## src/rtl/cntr4m_pkg.sv

```systemverilog
// -----------------------------------------------------------------------------
// cntr4m_pkg
// Shared definitions for the counter8_4mode block and its slices.
//   - mode_e        : 2-bit operating mode (hold / up / down / load)
//   - CNTR4M_WIDTH  : default counter width
// Optional build macro used by the block: CNTR4M_SATURATE_EN (see top file).
// -----------------------------------------------------------------------------
package cntr4m_pkg;

    localparam int CNTR4M_WIDTH = 8;

    typedef enum logic [1:0] {
        MODE_HOLD = 2'b00,
        MODE_UP   = 2'b01,
        MODE_DOWN = 2'b10,
        MODE_LOAD = 2'b11
    } mode_e;

endpackage : cntr4m_pkg

```

## src/rtl/counter8_4mode_if.sv

```systemverilog
// -----------------------------------------------------------------------------
// counter8_4mode_if
// Bus bundle of the 4-mode counter.
//   B  : parallel-load data            (master -> slave)
//   m  : mode select, see mode_e       (master -> slave)
//   Ci : count enable / carry-in       (master -> slave)
//   Co : carry-out / borrow-out        (slave -> master, combinational)
//   Q  : registered counter value      (slave -> master)
// -----------------------------------------------------------------------------
interface counter8_4mode_if
    import cntr4m_pkg::*;
#(
    parameter int WIDTH = CNTR4M_WIDTH
);

    logic [WIDTH-1:0] B;
    logic [1:0]       m;
    logic             Ci;
    logic             Co;
    logic [WIDTH-1:0] Q;

    modport master (output B, output m, output Ci, input Co, input Q);
    modport slave  (input B, input m, input Ci, output Co, output Q);

endinterface : counter8_4mode_if

```

## src/rtl/cntr4m_slice.sv

```systemverilog
// -----------------------------------------------------------------------------
// cntr4m_slice
// SW-bit 4-mode counter slice (hold / up / down / load), cascadable through
// Ci/Co.
// Ports:
//   clk      : rising-edge clock
//   rst      : synchronous active-high reset, clears Q
//   B        : parallel-load data
//   m        : mode select (mode_e encoding)
//   Ci       : count enable / carry-in
//   sat_hold : when high, suppresses up/down steps (used for saturation of the
//              whole cascade; tie low for plain modulo counting)
//   Co       : carry-out in up mode, borrow-out in down mode, combinational
//   Q        : registered slice value
// -----------------------------------------------------------------------------
module cntr4m_slice
    import cntr4m_pkg::*;
#(
    parameter int SW = 4
) (
    input  logic          clk,
    input  logic          rst,
    input  logic [SW-1:0] B,
    input  logic [1:0]    m,
    input  logic          Ci,
    input  logic          sat_hold,
    output logic          Co,
    output logic [SW-1:0] Q
);

    localparam logic [SW-1:0] ALL_ZERO = {SW{1'b0}};
    localparam logic [SW-1:0] ALL_ONE  = {SW{1'b1}};
    localparam logic [SW-1:0] STEP_ONE = {{(SW-1){1'b0}}, 1'b1};

    mode_e         mode_s;
    logic [SW-1:0] q_r;
    logic [SW-1:0] q_nxt_s;
    logic          co_s;

    assign mode_s = mode_e'(m);

    // Carry/borrow out: terminal count in the active direction with Ci set.
    always_comb begin
        co_s = 1'b0;
        case (mode_s)
            MODE_UP: begin
                co_s = Ci & (q_r == ALL_ONE);
            end
            MODE_DOWN: begin
                co_s = Ci & (q_r == ALL_ZERO);
            end
            MODE_HOLD: begin
                co_s = 1'b0;
            end
            MODE_LOAD: begin
                co_s = 1'b0;
            end
            default: begin
                co_s = 1'b0;
            end
        endcase
    end

    // Next-state value for the counter register.
    always_comb begin
        q_nxt_s = q_r;
        case (mode_s)
            MODE_HOLD: begin
                q_nxt_s = q_r;
            end
            MODE_UP: begin
                if (Ci && !sat_hold) begin
                    q_nxt_s = q_r + STEP_ONE;
                end else begin
                    q_nxt_s = q_r;
                end
            end
            MODE_DOWN: begin
                if (Ci && !sat_hold) begin
                    q_nxt_s = q_r - STEP_ONE;
                end else begin
                    q_nxt_s = q_r;
                end
            end
            MODE_LOAD: begin
                q_nxt_s = B;
            end
            default: begin
                q_nxt_s = q_r;
            end
        endcase
    end

    // Counter register with synchronous reset taking priority over every mode.
    always_ff @(posedge clk) begin
        if (rst) begin
            q_r <= ALL_ZERO;
        end else begin
            q_r <= q_nxt_s;
        end
    end

    assign Co = co_s;
    assign Q  = q_r;

endmodule : cntr4m_slice

```

## src/rtl/counter8_4mode.sv

```systemverilog
// -----------------------------------------------------------------------------
// counter8_4mode
// WIDTH-bit synchronous up/down counter with hold, count-up, count-down and
// parallel-load modes, built from two WIDTH/2 cntr4m_slice instances chained
// through their carry. WIDTH must be even.
// Ports:
//   clk : rising-edge clock
//   rst : synchronous active-high reset (Q <= 0, priority over all modes)
//   bus : counter8_4mode_if.slave carrying B, m, Ci (in) and Co, Q (out)
// Build option:
//   CNTR4M_SATURATE_EN - when defined, up counting sticks at all-ones and down
//   counting sticks at zero instead of wrapping; Co still flags the
//   overflow/underflow attempt. Undefined (default): modulo wrap-around.
// -----------------------------------------------------------------------------
module counter8_4mode
    import cntr4m_pkg::*;
#(
    parameter int WIDTH = CNTR4M_WIDTH
) (
    input  logic             clk,
    input  logic             rst,
    counter8_4mode_if.slave  bus
);

    localparam int HALF = WIDTH / 2;

    logic [HALF-1:0] lo_q_s;
    logic [HALF-1:0] hi_q_s;
    logic            lo_co_s;
    logic            hi_co_s;
    logic            sat_hold_s;

`ifdef CNTR4M_SATURATE_EN
    // Saturation must freeze both slices together: the low slice alone would
    // otherwise keep wrapping while the upper slice is pinned. The top-level Co
    // is exactly the "step would cross the terminal value" condition.
    assign sat_hold_s = hi_co_s;
`else
    assign sat_hold_s = 1'b0;
`endif

    cntr4m_slice #(
        .SW (HALF)
    ) u_lo (
        .clk      (clk),
        .rst      (rst),
        .B        (bus.B[HALF-1:0]),
        .m        (bus.m),
        .Ci       (bus.Ci),
        .sat_hold (sat_hold_s),
        .Co       (lo_co_s),
        .Q        (lo_q_s)
    );

    // The upper slice only steps when the lower slice rolls over.
    cntr4m_slice #(
        .SW (HALF)
    ) u_hi (
        .clk      (clk),
        .rst      (rst),
        .B        (bus.B[WIDTH-1:HALF]),
        .m        (bus.m),
        .Ci       (lo_co_s),
        .sat_hold (sat_hold_s),
        .Co       (hi_co_s),
        .Q        (hi_q_s)
    );

    assign bus.Co = hi_co_s;
    assign bus.Q  = {hi_q_s, lo_q_s};

endmodule : counter8_4mode

```

## src/flat_wrapper.sv

```systemverilog
// flat-port wrapper written by rule: the top's interface ports become plain ports
module counter8_4mode_flat import cntr4m_pkg::*;
#(
    parameter int WIDTH = CNTR4M_WIDTH
)
  (clk, rst, bus_B, bus_m, bus_Ci, bus_Co, bus_Q);
  counter8_4mode_if #(.WIDTH(WIDTH)) bus_i ();
  input  logic clk;
  input  logic rst;
  input wire logic [$bits(bus_i.B)-1:0] bus_B;
  input wire logic [$bits(bus_i.m)-1:0] bus_m;
  input wire logic [$bits(bus_i.Ci)-1:0] bus_Ci;
  output wire logic [$bits(bus_i.Co)-1:0] bus_Co;
  output wire logic [$bits(bus_i.Q)-1:0] bus_Q;
  assign bus_i.B = bus_B;
  assign bus_i.m = bus_m;
  assign bus_i.Ci = bus_Ci;
  assign bus_Co = bus_i.Co;
  assign bus_Q = bus_i.Q;
  counter8_4mode #(.WIDTH(WIDTH)) u_core (.clk(clk), .rst(rst), .bus(bus_i));
endmodule
```

## config.mk

```make
export PLATFORM = ihp-sg13g2
export DESIGN_NAME = counter8_4mode_flat
export DESIGN_NICKNAME = d
export VERILOG_FILES = /design/src/rtl/cntr4m_pkg.sv /design/src/rtl/counter8_4mode_if.sv /design/src/rtl/cntr4m_slice.sv /design/src/rtl/counter8_4mode.sv /design/src/flat_wrapper.sv
export SDC_FILE = /design/constraint.sdc
export NUM_CORES = 1
export LEC_CHECK = 0
export ABC_AREA = 1
export BUFFER_PORTS_ARGS = -buffer_cell sg13g2_buf_1
export CAP_MARGIN = 0
export CELL_PAD_IN_SITES_DETAIL_PLACEMENT = 0
export CELL_PAD_IN_SITES_GLOBAL_PLACEMENT = 1
export CORE_AREA = 18 18 81 84
export DETAILED_ROUTE_END_ITERATION = 8
export DIE_AREA = 0 0 99 102
export PLACE_DENSITY = 0.77
export SLEW_MARGIN = 15
export SYNTH_ARGS = -nofsm -noshare
export SYNTH_HDL_FRONTEND = slang
export SYNTH_SLANG_ARGS = --single-unit
```

## constraint.sdc

```tcl
create_clock -name clk -period 1.5 [get_ports clk]
set_input_delay 0.075 -clock clk [delete_from_list [all_inputs] [get_ports clk]]
set_output_delay 0.075 -clock clk [all_outputs]
set_load 0.02 [all_outputs]
```

# Yosys cells after proc, flatten, opt, wreduce, memory -nomap -nowiden

Cells that the tools add are included.

Register bits: 8
Bits of input ports: 13
Word-level logic and storage cells: 34

$add $sub $neg: 4
Eq/ne operators: 9
Muxes and demuxes: 8
Bitwise logic cells: 5
Reduce and logical (&&, ||, !) cells: 6

Operators by type and width:

| operator                                                            | number |
|---|---|
| 4-bit case mux with 3 select lines                                  | 2 |
| 4-bit 2-to-1 mux                                                    | 4 |
| 4-bit by 1-bit adder with 4-bit output (second input constant)      | 2 |
| 4-bit == test (second input constant)                               | 2 |
| 4-bit logical NOT                                                   | 2 |
| 2-bit inequality test (second input constant)                       | 4 |
| 4-bit by 1-bit subtractor with 4-bit output (second input constant) | 2 |
| 1-bit case mux with 3 select lines                                  | 2 |
| 3-bit AND reduction                                                 | 2 |
| 1-bit AND                                                           | 4 |
| 2-bit == test (second input constant)                               | 2 |
| 2-bit by 1-bit == test with 1-bit output (second input constant)    | 1 |
| 2-bit logical NOT                                                   | 1 |
| 2-bit OR reduction                                                  | 1 |
| 1-bit NOT                                                           | 1 |

# Logic depth before layout (Yosys ltp)

Gate-level depths: netlist of the first run.

Word-level depth: 5
Mapped depth: 11
Gate-level depth less buffers: 11

# Cells and area by module

Synthesis of the first run repeated with hierarchy kept, for this count alone.

Cells, all modules: 115
Area total of the unflattened synthesis: 1357.2 um2

By module, submodules not included:

| module         | times used | cells an instance | area each (um2) | seq. area each (um2) |
|---|---|---|---|---|
| cntr4m_slice   | 2          | 57                | 675.0           | 196.0 |
| counter8_4mode | 1          | 1                 | 7.3             | 0.0 |

# Worst setup path before layout of the first run

Ideal clock, no wire load.

Path kind: reg-to-reg
Start: register u_core.u_lo.q_r[0], in the netlist u_core.u_lo.Q[0]
End: register u_core.u_hi.q_r[3], in the netlist u_core.u_hi.Q[3]
Library setup time: 123 ps
Data arrival time: 911 ps
Data required time: 1377 ps
Path slack: 466 ps
Cell stages (with the launch flop): 11
Period minus slack after synthesis: 1034 ps
Cell sequence: dfrbpq_1 -> nand2_1 -> inv_1 -> nand2_1 -> o21ai_1 -> nand2_2 -> nand2_1 -> nand2_1 -> nor2_1 -> nand2_1 -> a21oi_1

Word-level cells in the longest chain between the ends: 5
Elaborated cells on any way between the ends: 8
Classes of those cells: eq/ne: 3; mux: 1; bitwise: 2; reduce/logical: 2

RTL lines:

| what                                                      | RTL line                               | RTL |
|---|---|---|
| from (decl)                                               | cntr4m_slice.sv:36                     | `logic [SW-1:0] q_r;` |
| from (signal assigned)                                    | cntr4m_slice.sv:99                     | `q_r <= q_nxt_s;` |
| 4-bit == test / 4-bit logical NOT (equally long branches) | cntr4m_slice.sv:47, cntr4m_slice.sv:50 |  |
| 1-bit AND, on equally long branches                       | cntr4m_slice.sv:47, cntr4m_slice.sv:50 |  |
| 1-bit case mux with 3 select lines (*)                    | cntr4m_slice.sv:45                     | `case (mode_s)` |
| 2-bit inequality test (no source line)                    | -                                      |  |
| 3-bit AND reduction (no source line) (*)                  | -                                      |  |
| to (signal assigned)                                      | cntr4m_slice.sv:99                     |  |
| to (decl)                                                 | cntr4m_slice.sv:36                     |  |

Every way passes the cells marked *; elsewhere a longest branch is shown, timed or not.
A chain may end at the register's enable or synchronous reset.

# Final worst setup path of the first run

Start: register u_core.u_lo.q_r[0], in the netlist u_core.u_lo.Q[0]
End: output port bus_Co

Word-level cells in the longest chain between the ends: 5
Elaborated cells on any way between the ends: 8
Classes of those cells: eq/ne: 1; mux: 2; bitwise: 4; reduce/logical: 1

RTL lines:

| what                                                      | RTL line                               | RTL |
|---|---|---|
| 4-bit == test / 4-bit logical NOT (equally long branches) | cntr4m_slice.sv:47, cntr4m_slice.sv:50 |  |
| 1-bit AND, on equally long branches                       | cntr4m_slice.sv:47, cntr4m_slice.sv:50 |  |
| 1-bit case mux with 3 select lines (*)                    | cntr4m_slice.sv:45                     |  |
| 1-bit AND, on equally long branches                       | cntr4m_slice.sv:47, cntr4m_slice.sv:50 |  |
| 1-bit case mux with 3 select lines (*)                    | cntr4m_slice.sv:45                     |  |
| to (decl)                                                 | flat_wrapper.sv:13                     | `output wire logic [$bits(bus_i.Co)-1:0] bus_Co;` |

Marked as above.

==> results of run 1 <==
==> how the worst min path moves through the flow <==
stage | to | start | slack (ps)
6_report | u_core.u_lo.Q[2] | rst | 120
5_1_grt | u_core.u_lo.Q[2] | rst | 120
4_1_cts | u_core.u_lo.Q[2] | rst | 120
3_5_place_dp | u_core.u_lo.Q[0] | bus_B[0] | 300
3_3_place_gp | u_core.u_hi.Q[0] | bus_B[4] | 280
2_1_floorplan | u_core.u_lo.Q[2] | rst | 120
==> through the flow <==
step	cells	cell area, um^2	worst slack, ps
2_1_floorplan	116	1290	466
3_3_place_gp	140	1460	405
3_5_place_dp	140	1460	379
4_1_cts	143	1490	346
5_1_grt	143	1490	240
6_report	143	1490	368
==> critical path, stage by stage, from the launching register on <==
cell	delay [ps]
dfrbpq_1	240
nand2_1	100
inv_1	70
nand2_1	50
o21ai_1	100
nand2_2	90
nor3_1	110
buf_1	150
==> routing by layer <==
metal	track usage [%]	part of all wire (%)	vias up
Metal1	-	-	422
Metal2	10.6	57	332
Metal3	5.54	40	7
Metal4	0	2.5	0
Metal5	0	0	-
==> power groups by stage <==
stage / logic (W) / registers (W) / clock network [W]
global route: 0.000181 / 0.000336 / 0.000106
CTS: 0.000161 / 0.000333 / 0.0000956
finish: 0.000160 / 0.000333 / 0.0000895
floorplan: 0.000103 / 0.000346 / 0
detailed placement: 0.000160 / 0.000338 / 0
global placement: 0.000159 / 0.000337 / 0
==> state kept, by name (all words and copies together), names as in the netlist <==
name / cells
u_core.u_hi.Q: 4
u_core.u_lo.Q: 4
==> final cells by class <==
class                           count  area [um^2]  share of cell area (%)
Timing Repair Buffer               24          174                    11.7
Inverter                           15         90.7                    6.10
Clock buffer                        3         27.2                    1.83
Multi-Input combinational cell     85          746                    50.1
Tie cell                            8         58.1                    3.90
Sequential cell                     8          392                    26.3
==> cell families after synthesis <==
group / count (synthesis) / synth area share, %
AOI/OAI and AO/OA: 27 / 21.3
xor gates and xnor gates: 2 / 2.35
buffers and inverters: 15 / 7.34
DFF: 8 / 31.7
other: 1 / 0.587
and+or+nand+nor: 56 / 36.7
==> Yosys cell counts (2+ instances only) <==
master     n  area (um^2)
nor2_2     2         21.8
nand2_1   16          116
a21oi_1   12          109
nand3_1    4         36.3
inv_2      2         14.5
dfrbpq_1   8          392
nor3_1     5         45.4
a21oi_2    2         29.0
inv_1     12         65.3
a22oi_1    2         21.7
nor2_1    19          138
nor2b_1    3         27.2
nand2b_1   4         36.3
o21ai_1   10         90.7
==> reports/results.tsv, run 1 <==
metric	value	unit
ys_warn_count	1	
switching_share	28.4	%
arrival	1060	ps
fp.dieH	102	um
final_cell_mix	buf_1, nor2_1, nand2_1, inv_1, a21oi_1	
min_path_type	in2reg	
seqPwrFrac	57.2	%
die-area	10100	um^2
reg2regPathDepth	10	
start_util	30.8	%
final_common_cell	buf_1	
max_cap_violations	0	
ys_seq_area_share	31.7	%
cp_max_fo	6	
rrSetupSlack	400	ps
fin_crit	1130	ps
vdd_ir_drop_max	0.00318	V
p_clk_share	15.4	%
fmaxAchievable	884	MHz
gp_congestion	0.492	
setup_tns	0	ps
cp.required	1420	ps
hold_buffers	0	
cts_root_buffer	buf_2	
cts_max_level	1	
cts_setup_buffers	0	
vias_per_cell	5.32	
status	finished clean	
drive_gt1_share	7.69	%
post-route-period-util	75.4	%
grt_pass1_vias	756	
cts_tree	built	
core-area	4010	um^2
ys_seq_elements	8	
clk_latency	150	ps
p_leak	157	nW
p_comb_share	27.5	%
drt-metal2-wl	1470	um
synth_area	1240	um^2
holdPathStages	2	
clockBufferDepth	2	
setup_viol	0	
criticalPathCategory	reg2out	
cts.clk_slew.worst_paths	50	ps
fin_util	37.1	%
antenna_cells	0	
io_pins	22	
ys.flop_type	dfrbpq_1	
wire_per_inst	18.0	um
antenna_found_initial	0	
cp-startpoint	u_core.u_lo.Q[0]	
worst_pin_slew	236	ps
grt_max_degree	9	
switching_power	0.000165	W
end_kind	output pin	
postSynthCellCount	109	
numPortBuffers	21	
routed-wl-metal4	65	um
finalNetCount	158	
clock_sinks	8	
firstDrtPassIters	4	
grt_pass1_wl	4310	um
ctsResizeCount	0	
rsz0062_at_grt	false	
ys_types	22	
area_delta_synth_final	20.4	%
p_total	0.000582	W
finClkSkew	1.89	ps
gr-usage-all-layers	3.90	%
dieWidth	99	um
hold_viol	0	
r2r_end	u_core.u_hi.Q[3]	
worstReg2RegStart	u_core.u_lo.Q[0]	
vias	761	
dr.first_iter.drc_count	38	
finalMaxSlewViolations	0	
cp-start-kind	flip-flop	
drv_fanout	0	
hpwlAfterDp	2190	um
rows	17	
fillers	292	
cts_buffers	3	
nWellTaps	0	
avgSynthCellArea	11.3	um^2
maxSlewHeadroom	90.6	%
crit_end	bus_Co	
drcViolationCount	0	
internal-power	0.000417	W
powerDensity	391	nW/um^2
drtAntennaViolNets	0	
metal3_length	1050	um
overflow	0	
drt_wl_total	2580	um
holdWs	124	ps
Note: power is estimated with default switching activity, not from simulation.
==> inputs of run 2 (changes only) <==
Settings changed: ABC_AREA 1 to 0, PLACE_DENSITY 0.77 to 0.84.
Clock period 1.5 ns to 1 ns, I/O delays scaled along.
==> reports/results.tsv, run 2 <==
metric	value	unit
internal-power	0.000638	W
cp.required	1040	ps
clock_sinks	8	
start_util	35.0	%
firstDrtPassIters	4	
synth_top_area_share	27.9	%
yosys.cell_count.top_type	a21oi_1	
rsz0062_at_grt	true	
finalMaxSlewViolations	0	
gr-usage-all-layers	4.40	%
final_cell_area	1680	um^2
nWellTaps	0	
min_path_type	in2reg	
arrival	1040	ps
cts_root_buffer	buf_2	
post-place-cells	139	
synth_area	1400	um^2
ys_seq_elements	8	
cts_max_level	1	
finalNetCount	164	
powerDensity	513	nW/um^2
p_leak	149	nW
reg_top3	u_core.u_hi.Q x4, u_core.u_lo.Q x4	
violations	negative setup slack	
clockBufferDepth	2	
core-area	4010	um^2
drive_gt1_share	16.7	%
setup_tns	-1.90	ps
finalNonFillerCells	150	
placed_area	1570	um^2
grt_pass1_wl	5020	um
hold_buffers	0	
status	finished with violations	
criticalPathCategory	reg2reg	
wire_per_inst	20.8	um
drt_wl_total	3120	um
crit_chain	and4_1, nand3_1, buf_2, and2_1, a221oi_1, nor3_1	
critical-path-slowest-cell	dfrbpq_2	
cts.clk_slew.worst_paths	50	ps
maxSlewHeadroom	92.9	%
synth_area_leaders	dfrbpq_1, a21oi_1, nor3_1	
grt_pass1_vias	814	
ys_types	29	
fp.dieH	102	um
numPortBuffers	21	
avgSynthCellArea	13.2	um^2
worst_path_largest_cell_delay	220	ps
ys_warn_count	1	
final_cell_mix	buf_1, a21oi_1, nor2_1, nand2_1, inv_1	
antenna_cells	0	
p_clk_share	16.4	%
dr.first_iter.drc_count	101	
drv_fanout	0	
drtAntennaViolNets	0	
holdWs	67.8	ps
setup_slack	-1.90	ps
vdd_ir_drop_max	0.00414	V
seqPwrFrac	57.4	%
synth_area_leader_cell	dfrbpq_1	
post-route-period-util	100	%
io_pins	22	
ys.flop_type	dfrbpq_1	
finClkSkew	7.41	ps
hpwlAfterDp	2550	um
switching_power	0.000225	W
die-area	10100	um^2
fmaxAchievable	998	MHz
ys_seq_area_share	27.9	%
setup_viol	1	
max_cap_violations	0	
cp_max_fo	6	
grt_max_degree	9	
end_kind	flip-flop	
final_common_cell	buf_1	
vias_per_cell	5.71	
cts_tree	built	
postSynthCellCount	106	
fin_crit	1000	ps
p_total	0.000864	W
synth_common_cells	a21oi_1, nand2_1, nor2_1	
gp_congestion	0.479	
worst_pin_slew	179	ps
rows	17	
area_delta_synth_final	20.1	%
cts_buffers	3	
vias	857	
antenna_found_initial	0	
p_comb_share	26.2	%
drcViolationCount	0	
overflow	0	
hold_viol	0	
clk_latency	150	ps
cp-start-kind	flip-flop	
dieWidth	99	um
switching_share	26.1	%
[run 2: cell types whose count changed after synthesis, sizes merged, moves of 2 or more]
cell,previous run,this run
nor2,21,11
inv,15,9
a221oi,0,5
nand2,17,12
buf,0,4
nor3,5,9
and2,0,3
nor4,0,3
o21ai,10,7
and4,0,2
nand2b,4,6
[run 2: area by class of cell]
class	instances	area, um^2
fill	266	2330
multi-input combinational	84	864
sequential	8	403
timing repair buffer	37	276
tie	8	58.1
inverter	9	49.0
clock buffer	4	34.5
[run 2: per-stage QoR]
stage	utilization (%)	setup WS, ps
floorplan	-	3.41
global placement	39.2	21.4
detailed placement	39.2	12.8
CTS	40.4	1.84
global route	42.0	-49.3
finish	42.0	-1.90
[run 2: timing repair]
action	4_1_cts	5_1_grt
setup buffers	0	7
gates resized for setup	5	3
pin swaps	4	6
endpoints found under the setup margin	2	8
[run 2: power groups by stage]
stage	clock network (W)	logic (W)	registers (W)
4_1_cts	0.000149	0.000214	0.000497
6_report	0.000142	0.000226	0.000496
3_5_place_dp	0	0.000211	0.000501
3_3_place_gp	0	0.000208	0.000500
5_1_grt	0.000162	0.000251	0.000499
2_1_floorplan	0	0.000149	0.000515
[run 2: worst paths after layout]
| path | startpoint | end | slack (ps) | cells after the start |
|---|---|---|---|---|
| hold reg to reg | u_core.u_hi.Q[3] | u_core.u_hi.Q[3] | 370 | 2 |
| hold / removal | bus_B[4] | u_core.u_hi.Q[0] | 70 | 3 |
| setup / recovery | u_core.u_lo.Q[1] | u_core.u_hi.Q[1] | -2 | 6 |
| setup reg to reg | u_core.u_lo.Q[1] | u_core.u_hi.Q[1] | -2 | 6 |
[run 2: logic make-up (layout without fill, tap and decap cells)]
group	Yosys count	after routing	synth area share, %
compound gates	28	28	20.6
xor+xnor	1	1	1.03
buf+inv	13	50	11.1
flops	8	8	27.9
mux	1	1	2.72
other cells	1	8	0.517
simple gates	54	54	36.1
[run 2: routing by layer]
metal	up-vias	track usage, %	wire length, um
Metal5	-	0	0
Metal2	378	11.2	1710
Metal1	463	-	-
Metal4	0	0	54
Metal3	16	6.80	1360
[run 2: critical path, delay by kind of cell, from the launching register on]
| kind | cells | cell delay (ps) |
|---|---|---|
| and+or+nand+nor | 4 | 430 |
| buffers and inverters | 1 | 110 |
| AOI/OAI and AO/OA | 1 | 130 |
| DFF | 1 | 220 |
==> inputs of run 3 (changes only) <==
Settings changed: PLACE_DENSITY 0.84 to unset, PLACE_DENSITY_LB_ADDON set to 0.25.
==> reports/results.tsv, run 3 (synthesis gave the netlist of run 2 again) <==
metric	value	unit
clockBufferDepth	2	
grt_pass1_wl	5080	um
maxUsedRoutingLayer	Metal4	
post-route-period-util	98.4	%
p_clk_share	16.8	%
area_delta_synth_final	23.8	%
cp_max_fo	5	
drt_wl_total	3190	um
die-area	10100	um^2
min_path_type	in2reg	
arrival	1030	ps
finalMaxSlewViolations	0	
fin_crit	984	ps
core-area	4010	um^2
max_cap_violations	0	
p_leak	145	nW
cp.required	1050	ps
start_util	35.0	%
status	finished clean	
vdd_ir_drop_max	0.00349	V
finClkSkew	9.13	ps
antenna_found_initial	0	
drcViolationCount	0	
routed-wl-metal4	120	um
powerDensity	504	nW/um^2
cts_root_buffer	buf_2	
seqPwrFrac	56.5	%
switching_power	0.000230	W
gr-usage-all-layers	4.52	%
rows	17	
criticalPathCategory	reg2reg	
drtAntennaViolNets	0	
finalNetCount	169	
dr.first_iter.drc_count	72	
overflow	0	
hpwlAfterDp	2570	um
fin_util	43.3	%
holdWs	50.9	ps
drt-metal2-wl	1830	um
clock_sinks	8	
fmaxAchievable	1020	MHz
rsz0062_at_grt	true	
worst_pin_slew	177	ps
grt_max_degree	9	
antenna_cells	0	
maxSlewHeadroom	92.9	%
setup_viol	0	
firstDrtPassIters	4	
cts.clk_slew.worst_paths	60	ps
fp.dieH	102	um
drv_fanout	0	
gp_congestion	0.475	
cts_buffers	3	
nWellTaps	0	
switching_share	26.3	%
io_pins	22	
end_kind	flip-flop	
dieWidth	99	um
p_comb_share	26.8	%
clk_latency	160	ps
drive_gt1_share	16.8	%
metal3_length	1240	um
grt_pass1_vias	821	
setup_tns	0	ps
vias_per_cell	5.88	
final_cell_mix	buf_1, a21oi_1, nand2_1, nor2_1	
cts_max_level	1	
vias	912	
final_common_cell	buf_1	
reg_top3	u_core.u_hi.Q x4, u_core.u_lo.Q x4	
cts_tree	built	
numPortBuffers	21	
cp-start-kind	flip-flop	
internal-power	0.000645	W
hold_viol	0	
wire_per_inst	20.5	um
-- run 3: what timing repair did --
action / CTS / global route
cloned: 0 / 0
setup endpoints to repair: 1 / 8
setup buffers: 0 / 7
gates resized for setup: 5 / 4
hold buffers: 0 / 0
pin swaps: 2 / 10
-- run 3: routing by layer --
layer | track usage (%) | vias to the layer above
Metal2 | 12.0 | 400
Metal1 | - | 477
Metal5 | 0 | -
Metal3 | 6.58 | 35
Metal4 | 0 | 0
-- run 3: area by class of cell --
cell class / instances / area (um^2)
multi-input combinational: 84 / 856
sequential: 8 / 403
inverter: 9 / 49.0
fill: 273 / 2270
clock buffer: 4 / 34.5
tie: 8 / 58.1
timing repair buffer: 42 / 336
-- run 3: per-stage QoR --
stage                     cells  area [um^2]  power (W)  setup WS, ps
after CTS                   148         1660   0.000869          1.36
after global routing        155         1740   0.000932         -64.6
after floorplan             113         1460   0.000663          3.41
after global placement      144         1610   0.000716          54.2
final                       155         1740   0.000875          16.2
after detailed placement    144         1610   0.000717          17.1
-- run 3: final timing paths --
path / start / to / slack, ps / cells past startpoint
hold / removal: bus_B[4] / u_core.u_hi.Q[0] / 50 / 3
setup / recovery: u_core.u_lo.Q[2] / u_core.u_hi.Q[1] / 20 / 6
setup reg to reg: u_core.u_lo.Q[2] / u_core.u_hi.Q[1] / 20 / 6
hold reg to reg: u_core.u_hi.Q[1] / u_core.u_hi.Q[1] / 350 / 2
-- run 3: critical path: stages, from the launching register on --
cell and delay [ps]:
dfrbpq_2 220, and4_1 170, nand3_1 110, buf_1 100
and2_1 70, a221oi_1 140, nor3_1 60
-- run 3: power by group through the flow --
stage	sequential [W]	clock [W]	combinational [W]
floorplan	0.000515	0	0.000149
global placement	0.000498	0	0.000218
detailed placement	0.000499	0	0.000218
CTS	0.000494	0.000153	0.000221
global route	0.000496	0.000175	0.000261
finish	0.000494	0.000147	0.000234
